==> src/rtl/lsu_pkg.sv <==
// lsu_pkg: shared access-type and state encodings for the handshaked load/store unit
package lsu_pkg;
    typedef enum logic [2:0] {
        LSU_B  = 3'b000,
        LSU_H  = 3'b001,
        LSU_W  = 3'b010,
        LSU_BU = 3'b011,
        LSU_HU = 3'b100
    } lsu_type_e;
    typedef enum logic [1:0] {
        ST_IDLE,
        ST_REQ,
        ST_DONE
    } lsu_state_e;
    localparam int XLEN_C = 32;
endpackage

==> src/rtl/lsu_align.sv <==
// lsu_align: byte-lane placement, load extraction and misalign flag (trap via LSU_MISALIGN_TRAP_EN)
module lsu_align
    import lsu_pkg::*;
(
    input  logic [2:0]  typ,
    input  logic [1:0]  off,
    input  logic [31:0] wdata,
    input  logic [31:0] rdata,
    output logic [3:0]  be,
    output logic [31:0] wdata_pl,
    output logic [31:0] rdata_ex,
    output logic        misalign
);
    logic        half;
    logic        word;
    logic [1:0]  eoff;
    logic [31:0] sh;
    always_comb begin
        half = typ == LSU_H || typ == LSU_HU;
        word = typ == LSU_W;
`ifdef LSU_MISALIGN_TRAP_EN
        misalign = (half && off[0]) || (word && off != 2'b00);
        eoff     = off;
`else
        // Without the trap, accesses are silently aligned down to their natural size.
        misalign = 1'b0;
        eoff     = word ? 2'b00 : half ? {off[1], 1'b0} : off;
`endif
        be       = word ? 4'b1111 : half ? 4'b0011 << eoff : 4'b0001 << eoff;
        wdata_pl = word ? wdata : half ? {2{wdata[15:0]}} : {4{wdata[7:0]}};
        sh       = rdata >> {eoff, 3'b000};
        rdata_ex = typ == LSU_B  ? {{24{sh[7]}}, sh[7:0]} :
                   typ == LSU_BU ? {24'h0, sh[7:0]} :
                   typ == LSU_H  ? {{16{sh[15]}}, sh[15:0]} :
                   typ == LSU_HU ? {16'h0, sh[15:0]} : sh;
    end
endmodule

==> src/rtl/lsu_hs.sv <==
// lsu_hs: multi-cycle load/store unit with req/ack memory handshake and timeout (misalign trap via LSU_MISALIGN_TRAP_EN)
module lsu_hs
    import lsu_pkg::*;
#(
    parameter int ADDR_W   = 12,
    parameter int WAIT_MAX = 16,
    parameter int XLEN     = 32
) (
    input  logic              clk_i,
    input  logic              rst_i,
    input  logic              req_valid_i,
    output logic              req_ready_o,
    input  logic              req_we_i,
    input  logic [2:0]        req_type_i,
    input  logic [31:0]       req_addr_i,
    input  logic [31:0]       req_wdata_i,
    output logic              resp_valid_o,
    output logic [31:0]       resp_rdata_o,
    output logic              resp_err_o,
    output logic              mem_req_o,
    output logic              mem_we_o,
    output logic [ADDR_W-1:0] mem_addr_o,
    output logic [3:0]        mem_be_o,
    output logic [31:0]       mem_wdata_o,
    input  logic              mem_ack_i,
    input  logic [31:0]       mem_rdata_i
);
    if (XLEN != XLEN_C) begin : g_bad_xlen
        $error("lsu_hs: XLEN must be 32");
    end
    localparam int CW = $clog2(WAIT_MAX + 1) + 1;
    lsu_state_e        state;
    logic [CW-1:0]     cnt;
    logic              we_q;
    logic              err_q;
    logic [2:0]        typ_q;
    logic [1:0]        off_q;
    logic [ADDR_W-1:0] addr_q;
    logic [3:0]        be_q;
    logic [31:0]       wdata_q;
    logic [31:0]       rdata_q;
    logic [3:0]        be;
    logic [31:0]       wdata_pl;
    logic [31:0]       rdata_ex;
    logic              misalign;
    logic              idle;
    logic              fault;
    logic              timeout;
    logic              unused_addr;
    assign unused_addr = ^req_addr_i[31:ADDR_W];
    assign idle        = state == ST_IDLE;
    assign fault       = misalign || (req_we_i ? req_type_i > LSU_W : req_type_i > LSU_HU);
    assign timeout     = WAIT_MAX != 0 && cnt == CW'(WAIT_MAX - 1);
    // Decode operates on the live request in IDLE and on the captured access afterwards.
    lsu_align u_align (
        .typ      (idle ? req_type_i : typ_q),
        .off      (idle ? req_addr_i[1:0] : off_q),
        .wdata    (req_wdata_i),
        .rdata    (mem_rdata_i),
        .be       (be),
        .wdata_pl (wdata_pl),
        .rdata_ex (rdata_ex),
        .misalign (misalign)
    );
    assign req_ready_o  = idle;
    assign resp_valid_o = state == ST_DONE;
    assign resp_err_o   = err_q;
    assign resp_rdata_o = rdata_q;
    assign mem_req_o    = state == ST_REQ;
    assign mem_we_o     = mem_req_o && we_q;
    assign mem_addr_o   = mem_req_o ? addr_q : '0;
    assign mem_be_o     = mem_req_o ? be_q : '0;
    assign mem_wdata_o  = mem_req_o ? wdata_q : '0;
    always_ff @(posedge clk_i) begin
        if (rst_i) begin
            state   <= ST_IDLE;
            cnt     <= '0;
            we_q    <= 1'b0;
            err_q   <= 1'b0;
            typ_q   <= '0;
            off_q   <= '0;
            addr_q  <= '0;
            be_q    <= '0;
            wdata_q <= '0;
            rdata_q <= '0;
        end else begin
            case (state)
                ST_IDLE: if (req_valid_i) begin
                    we_q    <= req_we_i;
                    typ_q   <= req_type_i;
                    off_q   <= req_addr_i[1:0];
                    addr_q  <= {req_addr_i[ADDR_W-1:2], 2'b00};
                    be_q    <= be;
                    wdata_q <= req_we_i ? wdata_pl : '0;
                    err_q   <= fault;
                    rdata_q <= '0;
                    cnt     <= '0;
                    state   <= fault ? ST_DONE : ST_REQ;
                end
                ST_REQ: if (mem_ack_i) begin
                    rdata_q <= we_q ? '0 : rdata_ex;
                    state   <= ST_DONE;
                end else if (timeout) begin
                    err_q <= 1'b1;
                    state <= ST_DONE;
                end else begin
                    cnt <= cnt + 1'b1;
                end
                default: begin
                    err_q   <= 1'b0;
                    rdata_q <= '0;
                    state   <= ST_IDLE;
                end
            endcase
        end
    end
endmodule

==> config.mk <==
export PLATFORM = ihp-sg13g2
export DESIGN_NAME = lsu_hs
export DESIGN_NICKNAME = d
export VERILOG_FILES = /design/src/rtl/lsu_pkg.sv /design/src/rtl/lsu_align.sv /design/src/rtl/lsu_hs.sv
export SDC_FILE = /design/constraint.sdc
export NUM_CORES = 1
export LEC_CHECK = 0
export ABC_CLOCK_PERIOD_IN_PS = 2250
export BUFFER_PORTS_ARGS = -buffer_cell sg13g2_buf_2
export CORE_MARGIN = 30
export CORE_UTILIZATION = 54
export CTS_CLUSTER_DIAMETER = 30
export DETAILED_ROUTE_END_ITERATION = 8
export GPL_TIMING_DRIVEN = 0
export PLACE_DENSITY = 0.83
export SLEW_MARGIN = 40
export SYNTH_ARGS = -nofsm -noshare
export SYNTH_HDL_FRONTEND = slang
export SYNTH_HIERARCHICAL = 1
export SYNTH_SLANG_ARGS = --single-unit
==> constraint.sdc <==
create_clock -name clk_i -period 2.25 [get_ports clk_i]
set_clock_uncertainty 0.2 [all_clocks]
set_input_delay 0 -clock clk_i [delete_from_list [all_inputs] [get_ports clk_i]]
set_output_delay 0 -clock clk_i [all_outputs]
set_load 0.01 [all_outputs]
# ---- After elaboration in Yosys (flattened, before gate mapping)
# Cells that the tools add are included.
dict set report classes {
  addsub 1
  order_cmp 2
  n_eq_ne 13
  shifts 3
  n_mux 34
  n_reduce_logical 10
}
# op count
set ops {}
lappend ops {{$mux W32} 11}
lappend ops {{$pmux W32 S2} 1}
lappend ops {{$shr A32 B5 Y32} 1}
lappend ops {{$mux W6} 3}
lappend ops {{$mux W12} 1}
lappend ops {{$mux W2} 6}
lappend ops {{$mux W4} 3}
lappend ops {{$pmux W6 S2} 1}
lappend ops {{$add A6 B1 Y6 const B} 1}
lappend ops {{$eq A3 B2 Y1 const B} 2}
lappend ops {{$eq A6 B4 Y1 const B} 1}
lappend ops {{$ne A2 B2 Y1 const B} 3}
lappend ops {{$reduce_and A2 Y1} 3}
lappend ops {{$mux W1} 5}
lappend ops {{$ne A2 B1 Y1 const B} 2}
lappend ops {{$pmux W2 S2} 1}
lappend ops {{$reduce_and A4 Y1} 1}
lappend ops {{$shl A1 B2 Y4 const A} 1}
lappend ops {{$shl A2 B2 Y4 const A} 1}
lappend ops {{$eq A3 B1 Y1 const B} 1}
lappend ops {{$eq A3 B3 Y1 const B} 1}
lappend ops {{$gt A3 B2 Y1 const B} 1}
lappend ops {{$gt A3 B3 Y1 const B} 1}
lappend ops {{$logic_not A3 Y1} 1}
lappend ops {{10 further kinds} 10}
dict set report totals {
  regBits 93
  out_inout_bits 85
  elab_cells 73
}

# ---- Depth between registers and ports, before layout
# Gate-level depths: netlist of the first run.
dict set report logic_depth {
  ltp_word 14
  depth_mapped 15
}

# ---- By module
# Netlist of the first run, hierarchy kept.
# module instances cells_each area_each_um2 seq_area_each_um2
set by_module_without_submodules {}
lappend by_module_without_submodules {lsu_hs 1 514 8152.0 4556.0}
lappend by_module_without_submodules {lsu_align 1 229 2635.7 0.0}

# ---- Least setup slack after synthesis of the first run
# Ideal clock, no wire load.
dict set report synth_path {
  path_kind {register to register}
  from {register state[0]}
  to {register rdata_q[14] (netlist: resp_rdata_o[14])}
  setup_time_ns 0.126
  arrival_ns 1.685
  t_required_ns 1.924
  setup_slack_ns 0.239
  stages_incl_launch_ff 16
  n_path_buf 6
  period_less_slack_ns 2.011
  cell_sequence {dfrbpq_1 buf_2 nor2_1 buf_4 mux2_1 buf_8 xnor2_1 mux2_1 buf_4 and2_1 buf_4 buf_8 mux2_1 o21ai_1 nand3_1 a21oi_1}
}
dict set report synth_between {
  elab_chain_cells 14
  word_cells_on_any_way 23
  cone_classes {7 x eq/ne; 1 x shift; 11 x mux; 4 x reduce/logical}
}
# element line_no
set synth_lines {}
lappend synth_lines {{start: declaration} lsu_hs.sv:32} ;# lsu_state_e state;
lappend synth_lines {{start signal: assignment} lsu_hs.sv:98} ;# state <= fault ? ST_DONE : ST_REQ;
lappend synth_lines {{$logic_not A2 Y1 *} lsu_hs.sv:51} ;# assign idle = state == ST_IDLE;
lappend synth_lines {{named net req_ready_o} lsu_hs.sv:12} ;# output logic req_ready_o,
lappend synth_lines {{$mux W3} lsu_hs.sv:56} ;# .typ (idle ? req_type_i : typ_q),
lappend synth_lines {{$eq A3 B1 Y1 or $eq A3 B3 Y1 (tied branches)} {lsu_align.sv:19, lsu_align.sv:34}}
lappend synth_lines {{$logic_or A1 B1 Y1} lsu_align.sv:19} ;# half = typ == LSU_H || typ == LSU_HU;
lappend synth_lines {{$mux W1} lsu_align.sv:27} ;# eoff = word ? 2'b00 : half ? {off[1], 1'b0} : off;
lappend synth_lines {{$mux W2} lsu_align.sv:27}
lappend synth_lines {{$shr A32 B5 Y32} lsu_align.sv:31} ;# sh = rdata >> {eoff, 3'b000};
lappend synth_lines {{$mux W32} lsu_align.sv:35} ;# typ == LSU_HU ? {16'h0, sh[15:0]} : sh;
lappend synth_lines {{$mux W32} lsu_align.sv:34} ;# typ == LSU_H ? {{16{sh[15]}}, sh[15:0]} :
lappend synth_lines {{$mux W32} lsu_align.sv:33} ;# typ == LSU_BU ? {24'h0, sh[7:0]} :
lappend synth_lines {{$mux W32 *} lsu_align.sv:32} ;# rdata_ex = typ == LSU_B ? {{24{sh[7]}}, sh[7:0]} :
lappend synth_lines {{named net rdata_ex[14]} lsu_hs.sv:44} ;# logic [31:0] rdata_ex;
lappend synth_lines {{$mux W32 *} lsu_hs.sv:101} ;# rdata_q <= we_q ? '0 : rdata_ex;
lappend synth_lines {{$mux W32 *} lsu_hs.sv:100} ;# ST_REQ: if (mem_ack_i) begin
lappend synth_lines {{$pmux W32 S2 *} lsu_hs.sv:87} ;# case (state)
lappend synth_lines {{end signal: assignment} lsu_hs.sv:101}
lappend synth_lines {{end: declaration} lsu_hs.sv:41} ;# logic [31:0] rdata_q;
# The timed path passes the listed nets; every way through them passes the cells marked *. The select of a mux whose other input is x is not followed.
# A chain may end at the register's enable or synchronous reset.

# ---- Worst setup path in the final report of the first run
dict set report layout_path {
  from {register state[1]}
  to {register wdata_q[22]}
}
dict set report layout_between {
  elab_chain_cells 5
  word_cells_on_any_way 6
  cone_classes {1 x eq/ne; 3 x mux; 2 x reduce/logical}
}
# element line_no
set layout_lines {}
lappend layout_lines {{$logic_not A2 Y1} lsu_hs.sv:51}
lappend layout_lines {{$mux W3} lsu_hs.sv:56}
lappend layout_lines {{$eq A3 B2 Y1} lsu_align.sv:20} ;# word = typ == LSU_W;
lappend layout_lines {{$mux W32} lsu_align.sv:30} ;# wdata_pl = word ? wdata : half ? {2{wdata[15:0]}} : {4{wdata[7:0]}};
lappend layout_lines {{named net wdata_pl[22]} lsu_hs.sv:43} ;# logic [31:0] wdata_pl;
lappend layout_lines {{$mux W32} lsu_hs.sv:94} ;# wdata_q <= req_we_i ? wdata_pl : '0;
lappend layout_lines {{end signal: assignment} lsu_hs.sv:94}
lappend layout_lines {{end: declaration} lsu_hs.sv:40} ;# logic [31:0] wdata_q;
# The timed path passes the listed nets, and every way through them passes these cells.

==> flow_summary.toml, run 1 <==
[status]
status = "finished, violations left"
failed_checks = "max-fanout violations"

[worst_hold_path]
hold_depth = 6
worstHoldPathType = "in -> reg"

[worst_setup_path]
start_kind = "flip-flop"
cp_max_fo = 8
path_cells = "nor2_2, buf_8, mux2_2, buf_8, buf_4, nor2b_2, and2_2, buf_8, buf_1, mux2_1, dlygate4sd3_1, inv_1, o21ai_1"
worstRegToRegCells = 13
critPathSlowestCell = "dlygate4sd3_1"
setup.worst_path.end_class = "flip-flop"
criticalPathCategory = "reg -> reg"
cp.arrival_ps = 2180
max_stage_delay_ps = 380
path_common_cell = "buf_8"
crit_required_ps = 2230

[drt]
first_pass_iters = 5
via_per_inst = 6.07
drt_wl_total_um = 34400
drt-wirelength-per-cell_um = 29.0
drt_iter0_markers = 684
vias = 7182
drcViolationCount = 0
ant_nets = 0

[synth]
netlist_area_um2 = 10800
synth_xor_area_share_pct = 0.135
ys_seq_area_share_pct = 42.2
synth_compound_area_share_pct = 14.2
ys_ff_latch = 93
synth_mux_area_share_pct = 9.54
synth_comb_area_leader = "simple AND/OR/NAND/NOR gates"
syn_avg_cell_area_um2 = 14.5
yosysTopAreaCellShare_pct = 42.2
synth_largest_area_cell = "dfrbpq_1"
yosysWarnings = 4
synth_flop_cell = "dfrbpq_1"
yosys.area_share.simple_pct = 24.5
ys_top_cells_by_count = "nand2_1 (123), dfrbpq_1 (93), a21oi_1 (72)"
syn_inst = 743
synth_most_common_cell = "nand2_1"
synth_cell_types = 37
synthTopCellsByArea = "dfrbpq_1 (42%), nand2_1 (8.3%), mux2_1 (7.1%)"

[clocking]
cts.sinks = 93
cts-root-buf = "buf_8"
clock_latency_ps = 300
cts_max_level = 4
clockBufferDepth = 2
cts_buffers = 17
clk_pin_slew_ps = 30
cts_tree = "done"

[timing]
tightest_slew_ps = 303
rsz0062_at_grt = "yes"
finalCritPeriodShare_pct = 97.7
finalHoldViolCount = 0
period_minus_slack_ps = 2200
drv_fanout = 1
relSlewSlack_pct = 87.9
final-setup-viol-count = 0
fmax_ghz = 0.455
slew_violations = 0

[placed_design]
gp_congestion = 0.591
place_hpwl_um = 23600
dpl_cell_area_um2 = 13300
io_buffers = 165

[floorplan]
die_width_um = 201
rows = 37
dieArea_um2 = 40500
die_height_um = 201
pin_count = 189
core_um2 = 19700
taps = 0
initial_utilization_pct = 54.8

[run]
cap_violations = 0

[global_route]
grt_max_degree = 17
grt_pass1_wl_um = 49600
grt_usage_pct = 11.1
antenna_found_initial = 0
grt_pass1_vias = 6737
gr-total-overflow = 0

[layout]
fin_area_um2 = 15900
area_growth_pct = 47.8
layout-drive-gt1-share_pct = 20.4
utilization_pct = 81.1
diodes = 0
fin_nets = 1287

[power]
p_per_area_nw_per_um2 = 336
power_leakage_nw = 382
irDropWorstVdd_mv = 12.4
[final cells by class]
cell class	instances	area, um2
multi-input cells	522	5240
flip-flops and latches	93	4560
fillers	732	3720
repair buffers	332	3720
clock buffers	17	749
plain buffers	77	720
tie cells	96	697
inverters	44	243
clock inverters	3	16.3
[kinds of logic (layout without fill, tap and decap cells)]
group,after synthesis,count (layout)
mux,49,49
buf+inv,125,473
compound gates,162,162
simple gates,310,310
xor+xnor,1,1
flops,93,93
other cells,3,96
[flip-flops by register name, summed over array words and instances, names as in the netlist]
register	cells
typ_q	3
we_q	1
wdata_q	32
off_q	2
cnt	6
addr_q	10
be_q	4
resp_rdata_o	32
state	2
resp_err_o	1
[per-stage QoR]
| step | setup TNS, ps | instances | power (mW) | hold slack [ps] | setup WS [ps] |
|---|---|---|---|---|---|
| final | 0 | 1184 | 5.37 | 40.9 | 50.8 |
| after floorplan | 0 | 836 | 3.19 | -94.2 | 239 |
| after global routing | -123 | 1184 | 5.55 | 25.5 | -28.9 |
| after global placement | 0 | 1001 | 3.47 | -28.3 | 52.4 |
| after CTS | 0 | 1175 | 5.28 | 9.63 | 8.52 |
| after detailed placement | -22610 | 1054 | 3.54 | -20.7 | -654 |
[path summary, 6_finish.rpt]
path                         from               end  slack (ps)
setup / recovery         state[1]       wdata_q[22]          50
setup reg to reg         state[1]       wdata_q[22]          50
hold / removal    mem_rdata_i[15]  resp_rdata_o[15]          40
hold reg to reg       wdata_q[23]       wdata_q[23]          80
[layer usage]
metal,wire length (um),vias to the layer above,GRT usage (%),share of wire [%]
Metal5,13,-,0,0.038
Metal1,-,3358,-,-
Metal3,13600,487,15.2,40
Metal4,2960,8,0.655,8.6
Metal2,17800,3329,30.2,52
[timing repair]
item / in CTS / in global routing
hold buffers: 95 / 0
gates resized for setup: 22 / 21
setup endpoints to repair: 59 / 58
setup buffers: 7 / 12
endpoints found under the hold margin: 87 / 0
pin swaps: 4 / 8
[critical path, delay by kind of cell, from the launching register on]
kind,cells,cell delay [ps]
mux,2,390
simple gates,3,310
flops,1,190
compound gates,1,70
buf+inv,7,920
[layout by cell type, fill, tap and decap left out, types with 3 or more instances in the layout]
cell / count
buf_2: 188
nand2_1: 123
buf_1: 107
dlygate4sd3_1: 95
tiehi: 93
dfrbpq_1: 91
a21oi_1: 71
o21ai_1: 67
and2_1: 55
nand3_1: 52
inv_1: 45
mux2_1: 40
nor2_1: 25
a22oi_1: 18
buf_16: 17
buf_8: 12
nand4_1: 9
nand2b_1: 8
nor3_1: 8
buf_4: 7
mux4_1: 7
or4_1: 5
nor2b_1: 5
nor2_2: 4
a221oi_1: 3
tielo: 3
or2_1: 3
[where the power goes]
| group | internal, mW | total (mW) | switching (mW) |
|---|---|---|---|
| sequential | 2.37 | 2.40 | 0.0322 |
| clock | 1.07 | 1.59 | 0.522 |
| combinational | 0.658 | 1.37 | 0.713 |
| total | 4.10 | 5.37 | 1.27 |
No activity file was read; power rests on OpenSTA's default activity.
==> run 2: changes to the inputs <==
--- a/config.mk
+++ b/config.mk
@@ -6,13 +6,13 @@
 export NUM_CORES = 1
 export LEC_CHECK = 0
 export ABC_CLOCK_PERIOD_IN_PS = 2250
-export BUFFER_PORTS_ARGS = -buffer_cell sg13g2_buf_2
 export CORE_MARGIN = 30
-export CORE_UTILIZATION = 54
+export CORE_UTILIZATION = 60
 export CTS_CLUSTER_DIAMETER = 30
 export DETAILED_ROUTE_END_ITERATION = 8
+export DONT_BUFFER_PORTS = 1
 export GPL_TIMING_DRIVEN = 0
-export PLACE_DENSITY = 0.83
+export PLACE_DENSITY = 0.78
 export SLEW_MARGIN = 40
 export SYNTH_ARGS = -nofsm -noshare
 export SYNTH_HDL_FRONTEND = slang
==> flow_summary.toml, run 2 (same netlist as run 1, synthesis figures left out) <==
[floorplan]
die_height_um = 194
dieArea_um2 = 37700
rows = 35
core_um2 = 17700
initial_utilization_pct = 61.1
taps = 0
pin_count = 189
die_width_um = 194

[layout]
area_growth_pct = 34.4
instances_no_fill = 1036
fin_area_um2 = 14500
fin_nets = 1139
final_cell_mix = "nand2_1 (123), dlygate4sd3_1 (113), buf_1 (97)"
fillerInstances = 661
layout-drive-gt1-share_pct = 8.01
diodes = 0
layout_commonest_cell = "nand2_1"

[timing]
finalHoldViolCount = 0
period_minus_slack_ps = 2220
rsz0062_at_grt = "yes"
relSlewSlack_pct = 85.5
final-setup-viol-count = 0
slew_violations = 0
drv_fanout = 1
fmax_ghz = 0.451
setup_tns_ps = 0
tightest_slew_ps = 363
finalCritPeriodShare_pct = 98.5

[placed_design]
gp_congestion = 0.570
io_buffers = 0
placed_cells = 889
place_hpwl_um = 23000
dpl_cell_area_um2 = 11800

[power]
combPwrFrac_pct = 28.8
seqPwrFrac_pct = 50.6
p_int_mw = 3.57
irDropWorstVdd_mv = 4.84
p_switching_mw = 1.19
p_per_area_nw_per_um2 = 329
power_leakage_nw = 319
power_frac_clock_pct = 20.5
sw_frac_of_total_pct = 25.0

[clocking]
cts-root-buf = "buf_4"
clock_latency_ps = 340
cts_buffers = 17
clk_pin_slew_ps = 40
cts_max_level = 4
cts.sinks = 93
cts_tree = "done"
clockBufferDepth = 2

[worst_setup_path]
path_cells = "nor2_2, buf_8, buf_16, mux2_2, buf_8, or2_1, mux2_1, buf_8, nand2_1, buf_8, buf_2, mux4_1, nand3_1, a21oi_1"
cp.arrival_ps = 2220
critPathSlowestCell = "mux4_1"
cp_max_fo = 7
cp_num_buf_inv = 6
path_delay_family = "buffers and inverters"
path_common_cell = "buf_8"
criticalPathCategory = "reg -> reg"
crit_required_ps = 2250
start_kind = "flip-flop"
setup.worst_path.end_class = "flip-flop"
max_stage_delay_ps = 210

[drt]
ant_nets = 0
drt_iter0_markers = 475
via_per_inst = 6.35
first_pass_iters = 5
vias = 6583
drcViolationCount = 0
drt-wirelength-per-cell_um = 31.7
drt_wl_total_um = 32900

[global_route]
grt_usage_pct = 11.3
grt_pass1_wl_um = 47200
grt_max_degree = 17
gr-total-overflow = 0
grt_pass1_vias = 6237
antenna_found_initial = 0

[status]
failed_checks = "max-fanout violations"
status = "finished, violations left"

[worst_hold_path]
worstHoldPathType = "in -> reg"

[run]
cap_violations = 0
## run 2: power groups by stage
stage | clock network, mW | registers [mW] | logic, mW
after CTS | 0.985 | 2.41 | 1.21
final | 0.979 | 2.41 | 1.37
after detailed placement | 0 | 2.44 | 1.01
after floorplan | 0 | 2.42 | 0.769
after global placement | 0 | 2.43 | 0.922
after global routing | 1.04 | 2.42 | 1.46
## run 2: final timing paths
path / startpoint / endpoint / slack, ps / cells past startpoint
worst max-delay path: state[1] / resp_rdata_o[5] / 30 / 14
worst min-delay path: req_addr_i[1] / be_q[2] / 50 / 7
worst max register to register: state[1] / resp_rdata_o[5] / 30 / 14
worst min register to register: wdata_q[28] / wdata_q[28] / 80 / 2
## run 2: layer usage
| metal | global-route usage, % | wire, um |
|---|---|---|
| Metal2 | 29.6 | 16700 |
| Metal3 | 16.3 | 13100 |
| Metal4 | 1.16 | 3010 |
| Metal5 | 0 | 100 |
## run 2: cell type report
class / count / area, um2 / area share [%]
tie: 96 / 697 / 4.81
clock buffer: 17 / 392 / 2.70
timing repair buffer: 182 / 2570 / 17.7
buffer: 79 / 782 / 5.39
sequential: 93 / 4560 / 31.4
multi-input combinational: 522 / 5240 / 36.1
clock inverter: 3 / 16.3 / 0.113
inverter: 44 / 241 / 1.66
## run 2: timing repair
action                     CTS  global route
hold buffers               113             0
hold endpoints to repair    93             0
setup buffers                4            12
pin swaps                    6            13
resized for setup           23            31
cloned                       0             0
setup endpoints to repair   59            62
## run 2: stage by stage
stage	hold WS, ps	power, mW	setup slack [ps]	utilization, %
6_report	45.3	4.77	33.6	82.1
5_1_grt	46.3	4.92	-66.2	82.1
4_1_cts	11.5	4.61	0.0810	80.5
3_5_place_dp	-84.7	3.45	-530	67.1
3_3_place_gp	-88.2	3.36	4.94	64.9
2_1_floorplan	-94.2	3.19	239	-
## run 2: worst min-delay path, cell delays in order
cell and delay [ps]:
mux2_1 100, buf_2 90, buf_2 120, o21ai_1 120
inv_1 30, nand2_1 30, a21oi_1 50
==> run 3: changes to the inputs <==
--- a/config.mk
+++ b/config.mk
@@ -12,9 +12,8 @@
 export DETAILED_ROUTE_END_ITERATION = 8
 export DONT_BUFFER_PORTS = 1
 export GPL_TIMING_DRIVEN = 0
-export PLACE_DENSITY = 0.78
+export PLACE_DENSITY = 0.79
 export SLEW_MARGIN = 40
 export SYNTH_ARGS = -nofsm -noshare
 export SYNTH_HDL_FRONTEND = slang
-export SYNTH_HIERARCHICAL = 1
 export SYNTH_SLANG_ARGS = --single-unit
==> flow_summary.toml, run 3 <==
[worst_setup_path]
path_cells = "buf_8, buf_4, or2_1, buf_8, inv_8, mux2_2, buf_8, a221oi_1, buf_2, buf_1, nor2_1, nor3_2, o21ai_1, buf_2, nand2_1"
crit_start = "state[1]"
start_kind = "flip-flop"
crit_required_ps = 2260
cp_max_fo = 8
path_common_cell = "buf_8"
crit_cells = 15
cp_num_buf_inv = 8
setup.worst_path.end_class = "flip-flop"
path_delay_family = "buffers and inverters"
rr_startpoint = "state[1]"
critPathSlowestCell = "nor3_2"
cp.arrival_ps = 2270
worstRegToRegCells = 15
criticalPathCategory = "reg -> reg"
max_stage_delay_ps = 190

[power]
p_per_area_nw_per_um2 = 345
power_leakage_nw = 299
p_switching_mw = 1.00
power_frac_clock_pct = 21.7
finalPower_mw = 4.45
sw_frac_of_total_pct = 22.5
seqPwrFrac_pct = 54.4
combPwrFrac_pct = 24.0
irDropWorstVdd_mv = 6.27
p_int_mw = 3.45

[global_route]
grt_max_degree = 17
grt_pass1_vias = 5261
antenna_found_initial = 0
grt_usage_pct = 10.6
grt_pass1_wl_um = 42100
gr-total-overflow = 0

[layout]
fin_nets = 956
area_growth_pct = 32.6
fin_area_um2 = 12900
layout_commonest_cell = "dlygate4sd3_1"
diodes = 0
final_cell_mix = "dlygate4sd3_1 (100), dfrbpq_1 (93), tiehi (93)"
layout-drive-gt1-share_pct = 7.97

[timing]
period_minus_slack_ps = 2260
tightest_slew_ps = 483
setup_tns_ps = -20.5
fmax_ghz = 0.442
fin_ws_ps = -12.0
slew_violations = 0
final-setup-viol-count = 2
drv_fanout = 1
relSlewSlack_pct = 80.7
finalHoldViolCount = 0
finalCritPeriodShare_pct = 101

[drt]
drt_wl_total_um = 29100
first_pass_iters = 5
metal4WireLength_um = 1880
ant_nets = 0
drt_iter0_markers = 395
drt-wirelength-per-cell_um = 34.1
route.layer.metal2.wl_um = 14700
drcViolationCount = 0
wl_metal3_um = 12500
via_per_inst = 6.25
vias = 5328

[synth]
yosysTopAreaCellShare_pct = 46.8
synthTopCellsByArea = "dfrbpq_1 (47%), mux2_1 (11%), a22oi_1 (8.4%)"
synth_largest_area_cell = "dfrbpq_1"
syn_avg_cell_area_um2 = 16.3
ys_seq_area_share_pct = 46.8
yosysWarnings = 1
synth_flop_cell = "dfrbpq_1"
ys_ff_latch = 93
ys_top_cells_by_count = "dfrbpq_1 (93), a22oi_1 (75), mux2_1 (59)"
netlist_area_um2 = 9740
synth_most_common_cell = "dfrbpq_1"
syn_inst = 598
synth_cell_types = 33

[floorplan]
pin_count = 189
die_height_um = 187
taps = 0
die_width_um = 187
initial_utilization_pct = 61.6
core_um2 = 15800
rows = 33
dieArea_um2 = 35100

[clocking]
cts_tree = "done"
cts.sinks = 93
clock_latency_ps = 340
cts_buffers = 17
cts_max_level = 4
clk_pin_slew_ps = 40
cts-root-buf = "buf_4"
clockBufferDepth = 2

[run]
cap_violations = 0

[worst_hold_path]
hp-start = "req_addr_i[0]"
worstHoldPathType = "in -> reg"
hold_depth = 3

[placed_design]
dpl_cell_area_um2 = 10700
io_buffers = 0
place_hpwl_um = 21000
gp_congestion = 0.564

[status]
status = "finished, violations left"
failed_checks = "max-fanout violations, negative setup slack"
[run 3: final cells by class]
class / instances / area [um2]
flip-flops and latches: 93 / 4560
clock inverters: 3 / 16.3
tie cells: 95 / 689
clock buffers: 17 / 392
inverters: 58 / 328
multi-input cells: 389 / 4290
plain buffers: 55 / 573
repair buffers: 143 / 2070
fillers: 553 / 2890
[run 3: tightest hold or removal path, cell delays in order]
cell           delay (ps)
dlygate4sd3_1         400
a22oi_1                80
inv_1                  40
[run 3: cell families (layout without fill, tap and decap cells)]
family / Yosys count / count (layout) / synth area share [%]
xor gates and xnor gates: 10 / 10 / 1.49
muxes: 60 / 60 / 11.2
buffers and inverters: 114 / 276 / 9.28
DFF: 93 / 93 / 46.8
and+or+nand+nor: 172 / 172 / 15.8
other: 2 / 95 / 0.149
AOI/OAI and AO/OA: 147 / 147 / 15.3
[run 3: repair_timing]
action	CTS	global route
pin swaps	0	4
resized for setup	17	18
setup buffers	1	6
setup endpoints to repair	51	49
hold buffers	100	0
hold endpoints to repair	93	0
[run 3: power by group through the flow]
| stage | sequential [mW] | clock [mW] | combinational [mW] |
|---|---|---|---|
| after global placement | 2.44 | 0 | 0.764 |
| after detailed placement | 2.44 | 0 | 0.833 |
| after global routing | 2.42 | 1.03 | 1.14 |
| after CTS | 2.42 | 0.974 | 0.987 |
| after floorplan | 2.42 | 0 | 0.640 |
| final | 2.42 | 0.964 | 1.07 |
[run 3: per-stage QoR]
stage | util [%] | hold WS [ps] | cells | setup WS, ps
after floorplan | - | -89.2 | 691 | 416
after global placement | 65.9 | -86.3 | 691 | 266
after detailed placement | 67.6 | -85.2 | 727 | -274
after CTS | 80.8 | 3.88 | 847 | 3.09
after global routing | 81.7 | 12.4 | 853 | -78.2
final | 81.7 | 20.3 | 853 | -12.0
[run 3: worst paths after layout]
| kind | end | slack [ps] |
|---|---|---|
| hold reg to reg | be_q[0] | 90 |
| setup reg to reg | resp_rdata_o[29] | -10 |
| hold / removal | off_q[0] | 20 |
| setup / recovery | resp_rdata_o[29] | -10 |
[run 3: routing by layer]
| layer | GRT usage, % | part of all wire, % |
|---|---|---|
| Metal5 | 0 | 0.0034 |
| Metal4 | 0.738 | 6.5 |
| Metal3 | 16.1 | 43 |
| Metal2 | 26.8 | 51 |
